$ cat src/rtl/z80_bus_responder.sv
// Synchronous bus slave for the tv80s core: decodes memory, IO and interrupt-acknowledge
// cycles, stretches them with wait_n and issues one-cycle strobes to a RAM port and an IO port.
module z80_bus_responder #(
  parameter int unsigned MEM_WAIT   = 0,
  parameter int unsigned IO_WAIT    = 1,
  parameter logic [7:0]  IM2_VECTOR = 8'hFF
) (
  input  logic        clk,
  input  logic        reset,
  input  logic [15:0] A,
  input  logic [7:0]  dout,
  output logic [7:0]  di,
  input  logic        m1_n,
  input  logic        mreq_n,
  input  logic        iorq_n,
  input  logic        rd_n,
  input  logic        wr_n,
  input  logic        rfsh_n,
  output logic        wait_n,
  output logic [15:0] mem_addr,
  output logic [7:0]  mem_wdata,
  output logic        mem_we,
  output logic        mem_re,
  input  logic [7:0]  mem_rdata,
  output logic [7:0]  io_addr,
  output logic [7:0]  io_wdata,
  output logic        io_we,
  output logic        io_re,
  input  logic [7:0]  io_rdata,
  output logic        bus_err
);

  typedef enum logic [2:0] {S_IDLE, S_WAIT, S_ACCESS, S_LATCH, S_DONE} state_t;
  typedef enum logic [1:0] {K_MEM, K_IO, K_INTA} kind_t;

  localparam logic [3:0] MEM_WAIT_C = MEM_WAIT[3:0];
  localparam logic [3:0] IO_WAIT_C  = IO_WAIT[3:0];

  state_t      state_q;
  kind_t       kind_q;
  logic        wr_q;
  logic [3:0]  cnt_q;
  logic [7:0]  di_q;
  logic        wait_n_q;
  logic [15:0] mem_addr_q;
  logic [7:0]  mem_wdata_q;
  logic [7:0]  io_addr_q;
  logic [7:0]  io_wdata_q;
  logic        mem_we_q, mem_re_q, io_we_q, io_re_q;
  logic        bus_err_q;

  logic        det_inta, det_mem, det_io, det_any, released;
  kind_t       det_kind;
  logic [3:0]  det_cnt;
  logic        acc_go, acc_wr;
  kind_t       acc_kind;
  logic        mem_we_d, mem_re_d, io_we_d, io_re_d;

  assign det_inta = !m1_n && !iorq_n;
  assign det_mem  = !mreq_n && rfsh_n && (!rd_n || !wr_n);
  assign det_io   = !iorq_n && m1_n && (!rd_n || !wr_n);
  assign det_any  = det_inta || det_mem || det_io;
  assign released = mreq_n && iorq_n;

  // Strobes are raised on the edge that enters ACCESS, so they are high for exactly that cycle.
  always_comb begin
    det_kind = det_inta ? K_INTA : (det_mem ? K_MEM : K_IO);
    det_cnt  = (det_kind == K_MEM) ? MEM_WAIT_C : IO_WAIT_C;
    acc_go   = 1'b0;
    acc_kind = kind_q;
    acc_wr   = wr_q;
    if (state_q == S_IDLE) begin
      acc_go   = det_any && (det_cnt == 4'd0);
      acc_kind = det_kind;
      acc_wr   = !wr_n;
    end else if (state_q == S_WAIT) begin
      acc_go = !released && (cnt_q == 4'd1);
    end
    mem_re_d = acc_go && (acc_kind == K_MEM) && !acc_wr;
    mem_we_d = acc_go && (acc_kind == K_MEM) && acc_wr;
    io_re_d  = acc_go && (acc_kind == K_IO) && !acc_wr;
    io_we_d  = acc_go && (acc_kind == K_IO) && acc_wr;
  end

  always_ff @(posedge clk or posedge reset) begin
    if (reset) begin
      state_q     <= S_IDLE;
      kind_q      <= K_MEM;
      wr_q        <= 1'b0;
      cnt_q       <= 4'd0;
      di_q        <= 8'h00;
      wait_n_q    <= 1'b1;
      mem_addr_q  <= 16'h0000;
      mem_wdata_q <= 8'h00;
      io_addr_q   <= 8'h00;
      io_wdata_q  <= 8'h00;
      mem_we_q    <= 1'b0;
      mem_re_q    <= 1'b0;
      io_we_q     <= 1'b0;
      io_re_q     <= 1'b0;
      bus_err_q   <= 1'b0;
    end else begin
      mem_we_q <= mem_we_d;
      mem_re_q <= mem_re_d;
      io_we_q  <= io_we_d;
      io_re_q  <= io_re_d;
      case (state_q)
        S_IDLE: begin
          if (det_any) begin
            kind_q   <= det_kind;
            wr_q     <= !wr_n;
            cnt_q    <= det_cnt;
            wait_n_q <= 1'b0;
            if (det_kind == K_MEM) begin
              mem_addr_q  <= A;
              mem_wdata_q <= dout;
            end else if (det_kind == K_IO) begin
              io_addr_q  <= A[7:0];
              io_wdata_q <= dout;
            end
            if (!mreq_n && !iorq_n && m1_n) bus_err_q <= 1'b1;
            state_q <= (det_cnt == 4'd0) ? S_ACCESS : S_WAIT;
          end
        end
        S_WAIT: begin
          if (released) begin
            state_q  <= S_IDLE;
            wait_n_q <= 1'b1;
          end else begin
            cnt_q <= cnt_q - 4'd1;
            if (cnt_q == 4'd1) state_q <= S_ACCESS;
          end
        end
        S_ACCESS: begin
          if (kind_q == K_INTA) begin
            di_q     <= IM2_VECTOR;
            wait_n_q <= 1'b1;
            state_q  <= S_DONE;
          end else if (wr_q) begin
            wait_n_q <= 1'b1;
            state_q  <= S_DONE;
          end else begin
            state_q <= S_LATCH;
          end
        end
        S_LATCH: begin
          di_q     <= (kind_q == K_MEM) ? mem_rdata : io_rdata;
          wait_n_q <= 1'b1;
          state_q  <= S_DONE;
        end
        S_DONE: begin
          if (released) state_q <= S_IDLE;
        end
        default: state_q <= S_IDLE;
      endcase
    end
  end

  // The wait counter is four bits wide; larger settings would silently wrap.
  always_ff @(posedge clk) begin
    assert (MEM_WAIT <= 15 && IO_WAIT <= 15);
  end

  assign di        = di_q;
  assign wait_n    = wait_n_q;
  assign mem_addr  = mem_addr_q;
  assign mem_wdata = mem_wdata_q;
  assign mem_we    = mem_we_q;
  assign mem_re    = mem_re_q;
  assign io_addr   = io_addr_q;
  assign io_wdata  = io_wdata_q;
  assign io_we     = io_we_q;
  assign io_re     = io_re_q;
  assign bus_err   = bus_err_q;

endmodule
$ cat config.mk
export PLATFORM = ihp-sg13g2
export DESIGN_NAME = z80_bus_responder
export DESIGN_NICKNAME = d
export VERILOG_FILES = /design/src/rtl/z80_bus_responder.sv
export SDC_FILE = /design/constraint.sdc
export NUM_CORES = 1
export LEC_CHECK = 0
export BUFFER_PORTS_ARGS = -buffer_cell sg13g2_buf_2
export CAP_MARGIN = 20
export CORE_AREA = 17 17 162 165
export DETAILED_ROUTE_END_ITERATION = 12
export DIE_AREA = 0 0 179 182
export SLEW_MARGIN = 40
export SYNTH_ARGS = -nofsm -noshare
export SYNTH_HDL_FRONTEND = slang
export SYNTH_SLANG_ARGS = --single-unit
$ cat constraint.sdc
create_clock -name clk -period 2.25 [get_ports clk]
set_input_delay 0.225 -clock clk [delete_from_list [all_inputs] [get_ports clk]]
set_output_delay 0.225 -clock clk [all_outputs]
set_load 0.005 [all_outputs]
==> impl_results.md, run 1 <==
* Status: finished, violations left
* Violated checks: max-fanout violations
* TritonCTS Buffers at 17
* Row count at 38
* Grt total ovfl at 0
* Worst Slack Setup Final at about 0.76 ns
* Tapcells at 0
* Post-cts hold buffer count at 0
* FMAX at 0.6721 GHz
* Final Max Slew Viols at 0
* R2R depth at 6
* Core area at between 20000 and 25000 µm²
* Crit path arrival time at between 1.5 and 2 ns
* Leakage at 917.9 nW
* Cell family with most CP delay: simple AND/OR/NAND/NOR gates
* Multiplexer share of the synthesized area at 17.20%
* GRT Max-Usage Layer: Metal2
* Register area share after synthesis at 60.66%
* GRT Overall Usage at 4.567%
* Reg clk slew, reported paths at 0.03 ns
* Maximum vdd ir drop at 3.097 mV
* PwrDens at roughly 720 nW/µm²
* Mapped Avg Cell Area at 21.81 µm²
* Hold Path Class: primary input to flop
* Metal2 Wirelength at about 6000 µm
* Vias at 2194
* Share of post-route cells with drive strength above 1 at 33.06%
* ANT cells at 0
* Post-route DRC at 0
* Final-stage net count at 419
* Metal4 Routed Length at ~83 µm
* Die ar. at between 30000 and 40000 µm²
* Distinct cell type count after synthesis at 26
* FF+latch count, synth at 64
* Final core occ at 33.13%
* Measured slew at the worst slew-check pin at 0.5196 ns
* IO Pins at 102
* Vias in the first global route at between 2000 and 2500
* Buf+Inv Stages, Crit Path at 3
* CP dominant cell by count: buf_1
* Port bufs at 101
* Vias/cell at 5.946
* Multi-input gate area at between 1500 and 2000 µm²
* Worst skew pair latency at 0.29 ns
* Layout Skew at 0.01199 ns
* Longest Clk Path Bufs at 2
* Cell Area, Synth at between 5000 and 6000 µm²
* Initial core utilization at 24.91%
* Total power at 4.972 mW
* Antenna violations before repair at 0
* Compound-gate portion of the synthesized area at 7.609%
* Critical path endpoint category: flop
* Total wire length at 10930 µm
* Final Cycle Share at 66.12%
* Largest family of logic cells by synthesized area: multiplexers
* Net Count, Synth at 285
* Crit path cell chain: buf_1, or3_1, or4_1, buf_2, buf_1, mux2_1
* PostCTS Resize Cnt at 0
* YS warnings at 1
* Critical Path Fanout Max at 8
* CTS tree: built
* XOR/XNOR Fraction of Synth Area at 0%
* Minimum clock period at approximately 1.5 ns
* Max-cap violations at 0
* Die W at 179 µm
* FF/Latch Area at around 3100 µm²
* R2R setup slack at 0.76 ns
* Max incr delay on CP at around 0.39 ns
* RSZ-0062 raised after global routing: no
* Crit-path slowest cell: or4_1
* Gate count of the mapped netlist at ~240
* Metal3 usage at about 7.3%
* H-tree levels at 4
* Final Wtd Congestion at 0.5226
* First-pass GRT wire length at 16450 µm
* Layout fillers at 1333
* GRT Metal2 Usage at 11.31%
* Initial DRC count at 70
* Crit path kind: flop to flop
* First-pass detailed-route iteration total at 4
* Hold path cells at 2
* Cell depth of the worst setup path at 6
* Pin count of the biggest net entering global routing at 17
* WL/cell at around 30 µm
* Max-Slew Margin vs Limit at 79.28%
* Clk sink count at 64
* Required time worst endpoint at 2.42 ns
* DPL Wire Length at 8700 µm
* Layout area overhead at 32.99%
* # Post-CTS Setup Buffers at 0
* Post-Place Worst Slack at around 0.76 ns
* Die height at ~180 µm
* Setup violations, final at 0
* Final hold viol count at 0
* Metal4 global-route usage at 0%
* Critical path launch point type: flop
* Setup TNS at 0 ns
* Max-fanout violation count at 1
* Metal3 WL at 4975 µm
* Simple-Gate Fraction of Synth Area at 10.36%
* Post-DRT Antenna Nets at 0
* Root Buffer: buf_8
cells in the mapped netlist:
| library cell | count | area, µm² |
|---|---|---|
| inv_1 | 17 | 92.53 |
| dfrbpq_1 | 64 | 3135 |
| a21oi_1 | 13 | 117.9 |
| a22oi_1 | 11 | 119.3 |
| and3_1 | 1 | 12.70 |
| nor4_1 | 2 | 21.77 |
| o21ai_1 | 13 | 117.9 |
| or4_1 | 1 | 14.52 |
| nor3_2 | 2 | 32.66 |
| or3_1 | 1 | 12.70 |
| nand2b_1 | 5 | 45.36 |
| buf_4 | 2 | 29.03 |
| buf_8 | 3 | 70.76 |
| a21o_1 | 3 | 38.10 |
| nand2_1 | 5 | 36.29 |
| and2_1 | 5 | 45.36 |
| nand4_1 | 1 | 10.89 |
| buf_1 | 2 | 14.52 |
| or2_1 | 3 | 27.22 |
| nand3b_1 | 3 | 38.10 |
| buf_2 | 1 | 9.072 |
| mux2_1 | 49 | 889.1 |
| nor2b_1 | 5 | 45.36 |
| nor2_1 | 19 | 137.9 |
| nor3_1 | 4 | 36.29 |
| nand3_1 | 2 | 18.14 |
sequential cells by signal (all words and copies together) (netlist names):
name / flops
mem_re: 1
mem_we: 1
mem_addr: 16
io_wdata: 8
io_re: 1
io_addr: 8
state_q: 3
bus_err: 1
mem_wdata: 8
kind_q: 2
wait_n: 1
wr_q: 1
cnt_q: 4
io_we: 1
di: 8
layer usage:
metal,share of wire [%],vias up
Metal1,-,1143
Metal2,54,1023
Metal3,46,26
Metal4,0.76,2
Metal5,0.046,-
power by group:
part	switching [mW]	internal [mW]	total, mW
clock network	0.400	1.06	1.46
registers	0.181	2.22	2.40
logic	0.483	0.626	1.11
worst reg2reg max path, stage delays in order, from the launching register on:
cell	delay (ns)
dfrbpq_1	0.18
buf_1	0.13
or3_1	0.18
or4_1	0.39
buf_2	0.19
buf_1	0.15
mux2_1	0.16
final cells by class:
cell class,instances,share of cell area (%)
clock buffers,17,10.90
inverters,17,1.346
multi-input cells,148,26.44
flip-flops and latches,64,45.61
repair buffers,123,15.70
logic make-up (layout without fill, tap and decap cells):
kind of cell    count (synthesis)  after routing
mux                            49             49
buf+inv                        25            157
compound gates                 40             40
flops                          64             64
simple gates                   59             59
placed cells by master, fill, tap and decap left out, drive strengths merged:
master | Yosys | routed
inv | 17 | 17
nor3 | 6 | 6
nor4 | 2 | 2
nand3b | 3 | 3
dfrbpq | 64 | 64
or4 | 1 | 1
nand4 | 1 | 1
buf | 8 | 140
or3 | 1 | 1
a21o | 3 | 3
a22oi | 11 | 11
and3 | 1 | 1
nand2b | 5 | 5
nand2 | 5 | 5
nand3 | 2 | 2
and2 | 5 | 5
a21oi | 13 | 13
or2 | 3 | 3
mux2 | 49 | 49
nor2 | 19 | 19
o21ai | 13 | 13
nor2b | 5 | 5
metrics by stage:
stage	std cells	instance area [µm²]	hold WS (ns)
floorplan	237	5169	0.2728
global placement	352	6125	0.2758
detailed placement	352	6125	0.2789
CTS	369	6875	0.1164
global route	369	6875	0.08707
finish	369	6875	0.1306
worst paths after layout:
path | end | startpoint
setup / recovery | io_wdata[0] | state_q[2]
hold / removal | mem_addr[8] | A[8]
setup reg to reg | io_wdata[0] | state_q[2]
hold reg to reg | di[1] | di[1]
max in group asynchronous | mem_wdata[5] | reset
min in group asynchronous | di[5] | reset
Power figures use the tool's default switching activity.
==> run 2: changes to the inputs <==
ABC_AREA = 1   (was unset)
CORE_AREA = 17 17 160 163   (was 17 17 162 165)
DIE_AREA = 0 0 177 180   (was 0 0 179 182)
clock period = 1.25 ns   (was 2.25 ns; I/O delays follow)
==> run 2 against run 1 <==
  * The flow still finishes with violations (max-fanout violations)
  * Clock skew down 0.0086 ns
  * Clock power up 80%
  * Wire length up 5.6%
  * Maximum frequency up 30%
  * Critical endpoint is now mem_wdata[3]
  * Largest cell class unchanged
==> impl_results.md, run 2 <==
* Setup violations, final at 0 (unchanged)
* Vias at 2442 (+11%)
* Share of post-route cells with drive strength above 1 at 31.58% (-1.5 points)
* Largest area contributor in the netlist: dfrbpq_1
* Die W at 177 µm (-1.1%)
* Share of the synthesized area in the top cell type at 62.39% (+1.7 points)
* PwrDens at 1303 nW/µm² (+80%)
* Final Max Slew Viols at 0 (unchanged)
* Count leader, synth: nand2_1
* Post-DRT Antenna Nets at 0 (unchanged)
* WL/cell at 26.40 µm (-11%)
* Final Cell Area at 6946 µm² (+1.0%)
* Antenna violations before repair at 0 (unchanged)
* Register area share after synthesis at 62.39% (+1.7 points)
* Synth Flop Type: dfrbpq_1
* Vias in the first global route at 2522 (+7.1%)
* Distinct cell type count after synthesis at 23 (-12%)
* Layout Skew at 0.003341 ns (-0.008649 ns)
* Mapped Avg Cell Area at 17.27 µm² (-21%)
* Final Wtd Congestion at 0.5505 (+5.3%)
* Die ar. at 31860 µm² (-2.2%)
* Layout area overhead at 38.19%
* Hold Path Class: primary input to flop
* Finished Layout Cells at 437 (+18%)
* Status: finished, violations left
* Critical path endpoint category: flop
* Final Cycle Share at 91.26% (+25 points)
* Worst skew pair latency at 0.29 ns (about the same)
* Metal3 WL at 5160 µm (+3.7%)
* Max reg flops at 16 (unchanged)
* IO Pins at 102 (unchanged)
* CTS tree: built
* Vias/cell at 5.588 (-6.0%)
* Final hold viol count at 0 (unchanged)
* Maximum vdd ir drop at 8.984 mV (+190%)
* Top post-synthesis cells by area: dfrbpq_1 62%, nand2_1 10%, o21ai_1 6.7%, inv_1 4.5%, mux2_1 2.9%
* Root Buffer: buf_8
* Max-fanout violation count at 1 (unchanged)
* Placed Instances at 413 (+17%)
* ANT cells at 0 (unchanged)
* Minimum clock period at 1.141 ns (-0.3471 ns)
* Post-route DRC at 0 (unchanged)
* Top sig layer: Metal4
* Measured slew at the worst slew-check pin at 0.2666 ns (-0.2529 ns)
* Max-Slew Margin vs Limit at 89.37% (+10 points)
* Initial core utilization at 24.54% (-0.36 points)
* FMAX at 0.8766 GHz (+30%)
* Critical path launch point type: flop
* GRT Overall Usage at 4.944% (+0.38 points)
* Crit path arrival time at 1.29 ns (-0.37 ns)
* Required time worst endpoint at 1.40 ns (-1.02 ns)
* Area after DPL at 6118 µm² (-0.12%)
* Commonest non-fill, non-tap cell in the layout: buf_2
* Crit path kind: flop to flop
* Core area at 20480 µm² (-1.3%)
* Most frequent cells in the layout: 109 x buf_2, 71 x nand2_1, 64 x dfrbpq_1
* Net Count, Synth at 339 (+19%)
* Clk sink count at 64 (unchanged)
* YS warnings at 1 (unchanged)
* Total wire length at 11540 µm (+5.6%)
* Max-cap violations at 0 (unchanged)
* DPL Wire Length at 9068 µm (+4.2%)
* H-tree levels at 4 (unchanged)
* Layout fillers at 1337 (+0.30%)
* Gate count of the mapped netlist at 291 (+23%)
* Pin count of the biggest net entering global routing at 17 (unchanged)
* Cell Area, Synth at 5026 µm² (-2.8%)
* Metal4 Routed Length at 260 µm (+210%)
* Final-stage net count at 487 (+16%)
* Setup TNS at 0 ns (unchanged)
* First-pass detailed-route iteration total at 4 (unchanged)
* Reg clk slew, reported paths at 0.03 ns (about the same)
* Row count at 38 (unchanged)
* FF+latch count, synth at 64 (unchanged)
* Violated checks: max-fanout violations
* Critical Path Fanout Max at 8 (unchanged)
* Grt total ovfl at 0 (unchanged)
* Port bufs at 101 (unchanged)
* Longest Clk Path Bufs at 2 (unchanged)
* First-pass GRT wire length at 17600 µm (+7.0%)
* Leakage at 892.5 nW (-2.8%)
* Metal2 Wirelength at 6115 µm (+4.3%)
* Initial DRC count at 120 (+71%)
* Tapcells at 0 (unchanged)
* TritonCTS Buffers at 17 (unchanged)
* Die height at 180 µm (-1.1%)
* Most frequent cells after synthesis: 71 x nand2_1, 64 x dfrbpq_1, 42 x inv_1
## run 2: changes by cell type in the layout (fill, tap and decap cells not counted), sizes merged, moves of 2 or more
cell	before	now
nand2	5	75
mux2	49	8
inv	17	42
o21ai	13	37
buf	140	152
nor2	19	7
nand3	2	12
and2	5	0
nand2b	5	2
a21o	3	1
a22oi	11	9
dlygate4sd3	0	2
nand3b	3	1
or2	3	1
## run 2: report_power, final
part           internal, mW  switching, mW
combinational         0.972           1.09
sequential             4.03          0.328
clock                  1.91          0.716
total                  6.91           2.13
## run 2: final timing paths
path                              startpoint            to  slack, ns  cells past startpoint
worst min register to register    io_addr[1]    io_addr[1]       0.29                      2
worst min-delay path            mem_rdata[7]         di[7]       0.02                      3
max in group asynchronous              reset  mem_addr[10]       0.46                      6
worst max-delay path              state_q[1]  mem_wdata[3]       0.11                      8
min in group asynchronous              reset  mem_wdata[2]       0.15                      2
worst max register to register    state_q[1]  mem_wdata[3]       0.11                      8
## run 2: metal layers
metal	vias up	track usage [%]
Metal1	1292	-
Metal4	0	0
Metal3	41	7.909
Metal5	-	0
Metal2	1109	12.28
## run 2: cell type report
cell class / instances / area [µm²] / share of cell area [%]
sequential: 64 / 3135 / 45.14
multi-input combinational: 177 / 1589 / 22.88
timing repair buffer: 137 / 1241 / 17.87
clock buffer: 17 / 749.3 / 10.79
inverter: 42 / 230.4 / 3.318
## run 2: critical path: stages (launching register included)
cell	delay, ns
dfrbpq_1	0.20
nor2_2	0.08
nand2_2	0.09
buf_1	0.08
inv_1	0.10
nand2_2	0.10
buf_2	0.13
buf_2	0.13
o21ai_1	0.10
## run 2: through the flow
step | total power [mW] | util [%] | hold WS [ns] | setup WS [ns]
5_1_grt | 9.546 | 33.92 | 0.0000009714 | -0.005772
4_1_cts | 9.091 | 33.62 | 0.002061 | 0.05104
3_3_place_gp | 6.340 | 29.81 | 0.2722 | 0.06570
2_1_floorplan | 5.354 | - | 0.2066 | 0.2880
6_report | 9.048 | 33.92 | 0.01621 | 0.1093
3_5_place_dp | 6.423 | 29.88 | 0.2823 | 0.02592
## run 2: repair_timing
action / 4_1_cts / 5_1_grt
setup buffers: 0 / 5
hold buffers: 1 / 1
setup endpoints to repair: 0 / 17
hold endpoints to repair: 1 / 1
gates resized for setup: 0 / 4
## run 2: cells by family (layout without fill, tap and decap cells)
logic type      after synthesis  after routing  share of synthesized area, %
mux                           8              8                         2.888
buf+inv                      50            196                         6.065
compound gates               60             60                         11.22
flops                        64             64                         62.39
simple gates                109            109                         17.44
==> run 3: changes to the inputs <==
CORE_AREA = 17 17 123 126   (was 17 17 160 163)
DIE_AREA = 0 0 140 143   (was 0 0 177 180)
PLACE_DENSITY = 0.77   (was unset)
==> run 3 against run 2 <==
  * The flow still finishes with violations (max-fanout violations)
  * Worst hold slack improved by 0.0064 ns
  * Clock skew decreased by 0.0013 ns
  * Setup slack gained 0.0098 ns
  * Critical path depth fell by 1
  * Largest power group unchanged
  * Highest routed layer is now Metal5
==> impl_results.md, run 3 (synthesized netlist as in run 2, its figures left out) <==
* Worst Hold Path EP: di[5]
* Final Wtd Congestion at 0.5106 (-7.2%)
* Tapcells at 0 (unchanged)
* Longest Clk Path Bufs at 2 (unchanged)
* Max reg flops at 16 (unchanged)
* Final Max Slew Viols at 0 (unchanged)
* Root Buffer: buf_4
* GRT Overall Usage at 7.862% (+2.9 points)
* Crit path cell chain: nor2_1, nand2_2, nor2_2, nand4_1, buf_4, buf_2, o21ai_1
* Final Cell Area at 7167 µm² (+3.2%)
* Status: finished, violations left
* CTS tree: built
* R2R setup slack at 0.12 ns (about the same)
* Crit path kind: flop to flop
* Die ar. at 20020 µm² (-37%)
* Grt total ovfl at 0 (unchanged)
* Most frequent cells in the layout: 109 x buf_2, 71 x nand2_1, 64 x dfrbpq_1
* Setup TNS at 0 ns (unchanged)
* Hold_sp: mem_rdata[5]
* Share of post-route cells with drive strength above 1 at 29.09% (-2.5 points)
* Crit-path slowest cell: dfrbpq_1
* RSZ-0062 raised after global routing: no
* Measured slew at the worst slew-check pin at 0.2701 ns (+0.003497 ns)
* Hold Path Class: primary input to flop
* DPL Wire Length at 8293 µm (-8.5%)
* Max-Slew Margin vs Limit at 89.23% (-0.14 points)
* Worst R2R Start: state_q[1]
* Layout Skew at 0.002000 ns (-0.001341 ns)
* Pin count of the biggest net entering global routing at 17 (unchanged)
* Reg clk slew, reported paths at 0.03 ns (about the same)
* FMAX at 0.8843 GHz (+0.87%)
* Violated checks: max-fanout violations
* Max-fanout violation count at 1 (unchanged)
* Vias at 2526 (+3.4%)
* Cell family with most CP delay: simple AND/OR/NAND/NOR gates
* Required time worst endpoint at 1.43 ns (+0.03 ns)
* First-pass GRT wire length at 17210 µm (-2.2%)
* Initial DRC count at 246 (+110%)
* Core area at 11180 µm² (-45%)
* Maximum vdd ir drop at 13.89 mV (+55%)
* Total power at 7.947 mW (-12%)
* Layout area overhead at 42.60%
* Initial core utilization at 44.97% (+20 points)
* First-pass detailed-route iteration total at 4 (unchanged)
* TritonCTS Buffers at 17 (unchanged)
* Post-route DRC at 0 (unchanged)
* Vias in the first global route at 2566 (+1.7%)
* Die W at 140 µm (-21%)
* Final Cycle Share at 90.47% (-0.79 points)
* Final hold viol count at 0 (unchanged)
* WL/cell at 24.28 µm (-8.0%)
* ANT cells at 0 (unchanged)
* Minimum clock period at 1.131 ns (-0.009836 ns)
* Total wire length at 11430 µm (-0.89%)
* Worst skew pair latency at 0.32 ns (+0.03 ns)
* Die height at 143 µm (-21%)
* Crit path arrival time at 1.31 ns (+0.02 ns)
* Critical path launch point type: flop
* Buf+Inv Stages, Crit Path at 2 (-2)
* H-tree levels at 4 (unchanged)
* Max incr delay on CP at 0.19 ns (about the same)
* Max-cap violations at 0 (unchanged)
* Setup violations, final at 0 (unchanged)
* IO Pins at 102 (unchanged)
* Vias/cell at 5.363 (-4.0%)
* Area after DPL at 6116 µm² (about the same)
* Post-DRT Antenna Nets at 0 (unchanged)
* Port bufs at 101 (unchanged)
* Row count at 28 (-26%)
* PwrDens at 1109 nW/µm² (-15%)
* Leakage at 307.5 nW (-66%)
* Layout fillers at 558 (-58%)
* Antenna violations before repair at 0 (unchanged)
* Critical path endpoint category: flop
* Commonest non-fill, non-tap cell in the layout: buf_2
* Clk sink count at 64 (unchanged)
* Reg-to-Reg End: io_wdata[2]
* Critical Path Fanout Max at 8 (unchanged)
* R2R depth at 7 (-1)
* Hold path cells at 3 (unchanged)
* Final-stage net count at 521 (+7.0%)
==> run 3: layout make-up <==
type | instances | area (µm²) | share of cell area, %
sequential | 64 | 3135 | 43.75
clock buffer | 17 | 391.9 | 5.468
inverter | 42 | 230.4 | 3.215
multi-input combinational | 177 | 1586 | 22.13
timing repair buffer | 171 | 1823 | 25.44
==> run 3: power by group <==
part	total, mW	switching [mW]	internal [mW]
Sequential	4.37	0.338	4.03
Clock	1.49	0.534	0.960
Combinational	2.08	1.08	1.01
Total	7.95	1.95	6.00
==> run 3: per-stage QoR <==
| step | std cells | setup slack (ns) | hold slack, ns | utilization [%] |
|---|---|---|---|---|
| after floorplan | 291 | 0.2880 | 0.2066 | - |
| after global placement | 414 | 0.1453 | 0.2752 | 54.72 |
| after detailed placement | 414 | 0.02365 | 0.2808 | 54.72 |
| after CTS | 470 | 0.07690 | 0.00009226 | 63.93 |
| after global routing | 471 | 0.02774 | 0.006479 | 64.12 |
| final | 471 | 0.1191 | 0.02264 | 64.12 |
==> run 3: how the worst max path moves through the flow <==
stage	start	end	cells past startpoint
2_1_floorplan	state_q[1]	io_addr[0]	7
3_3_place_gp	wr_n	mem_addr[14]	7
3_5_place_dp	wr_n	mem_addr[2]	8
4_1_cts	state_q[1]	io_wdata[2]	7
5_1_grt	state_q[1]	mem_addr[1]	7
6_report	state_q[1]	io_wdata[2]	7
==> run 3: worst reg2reg max path, delay by kind of cell, from the launching register on <==
family / cells / stage delay (ns)
buffers and inverters: 2 / 0.24
DFF: 1 / 0.19
and+or+nand+nor: 4 / 0.44
AOI/OAI and AO/OA: 1 / 0.11
==> run 3: per-layer routing <==
layer / vias up / global-route usage, % / wire (µm)
Metal3: 44 / 11.20 / 4539
Metal5: - / 0 / 16
Metal2: 1121 / 21.68 / 6619
Metal4: 2 / 0 / 257
Metal1: 1359 / - / -
==> run 3: repair_timing <==
action / CTS / global route
gates resized for setup: 0 / 3
hold buffers: 39 / 1
setup buffers: 0 / 0
endpoints found under the setup margin: 0 / 2
hold endpoints to repair: 45 / 1
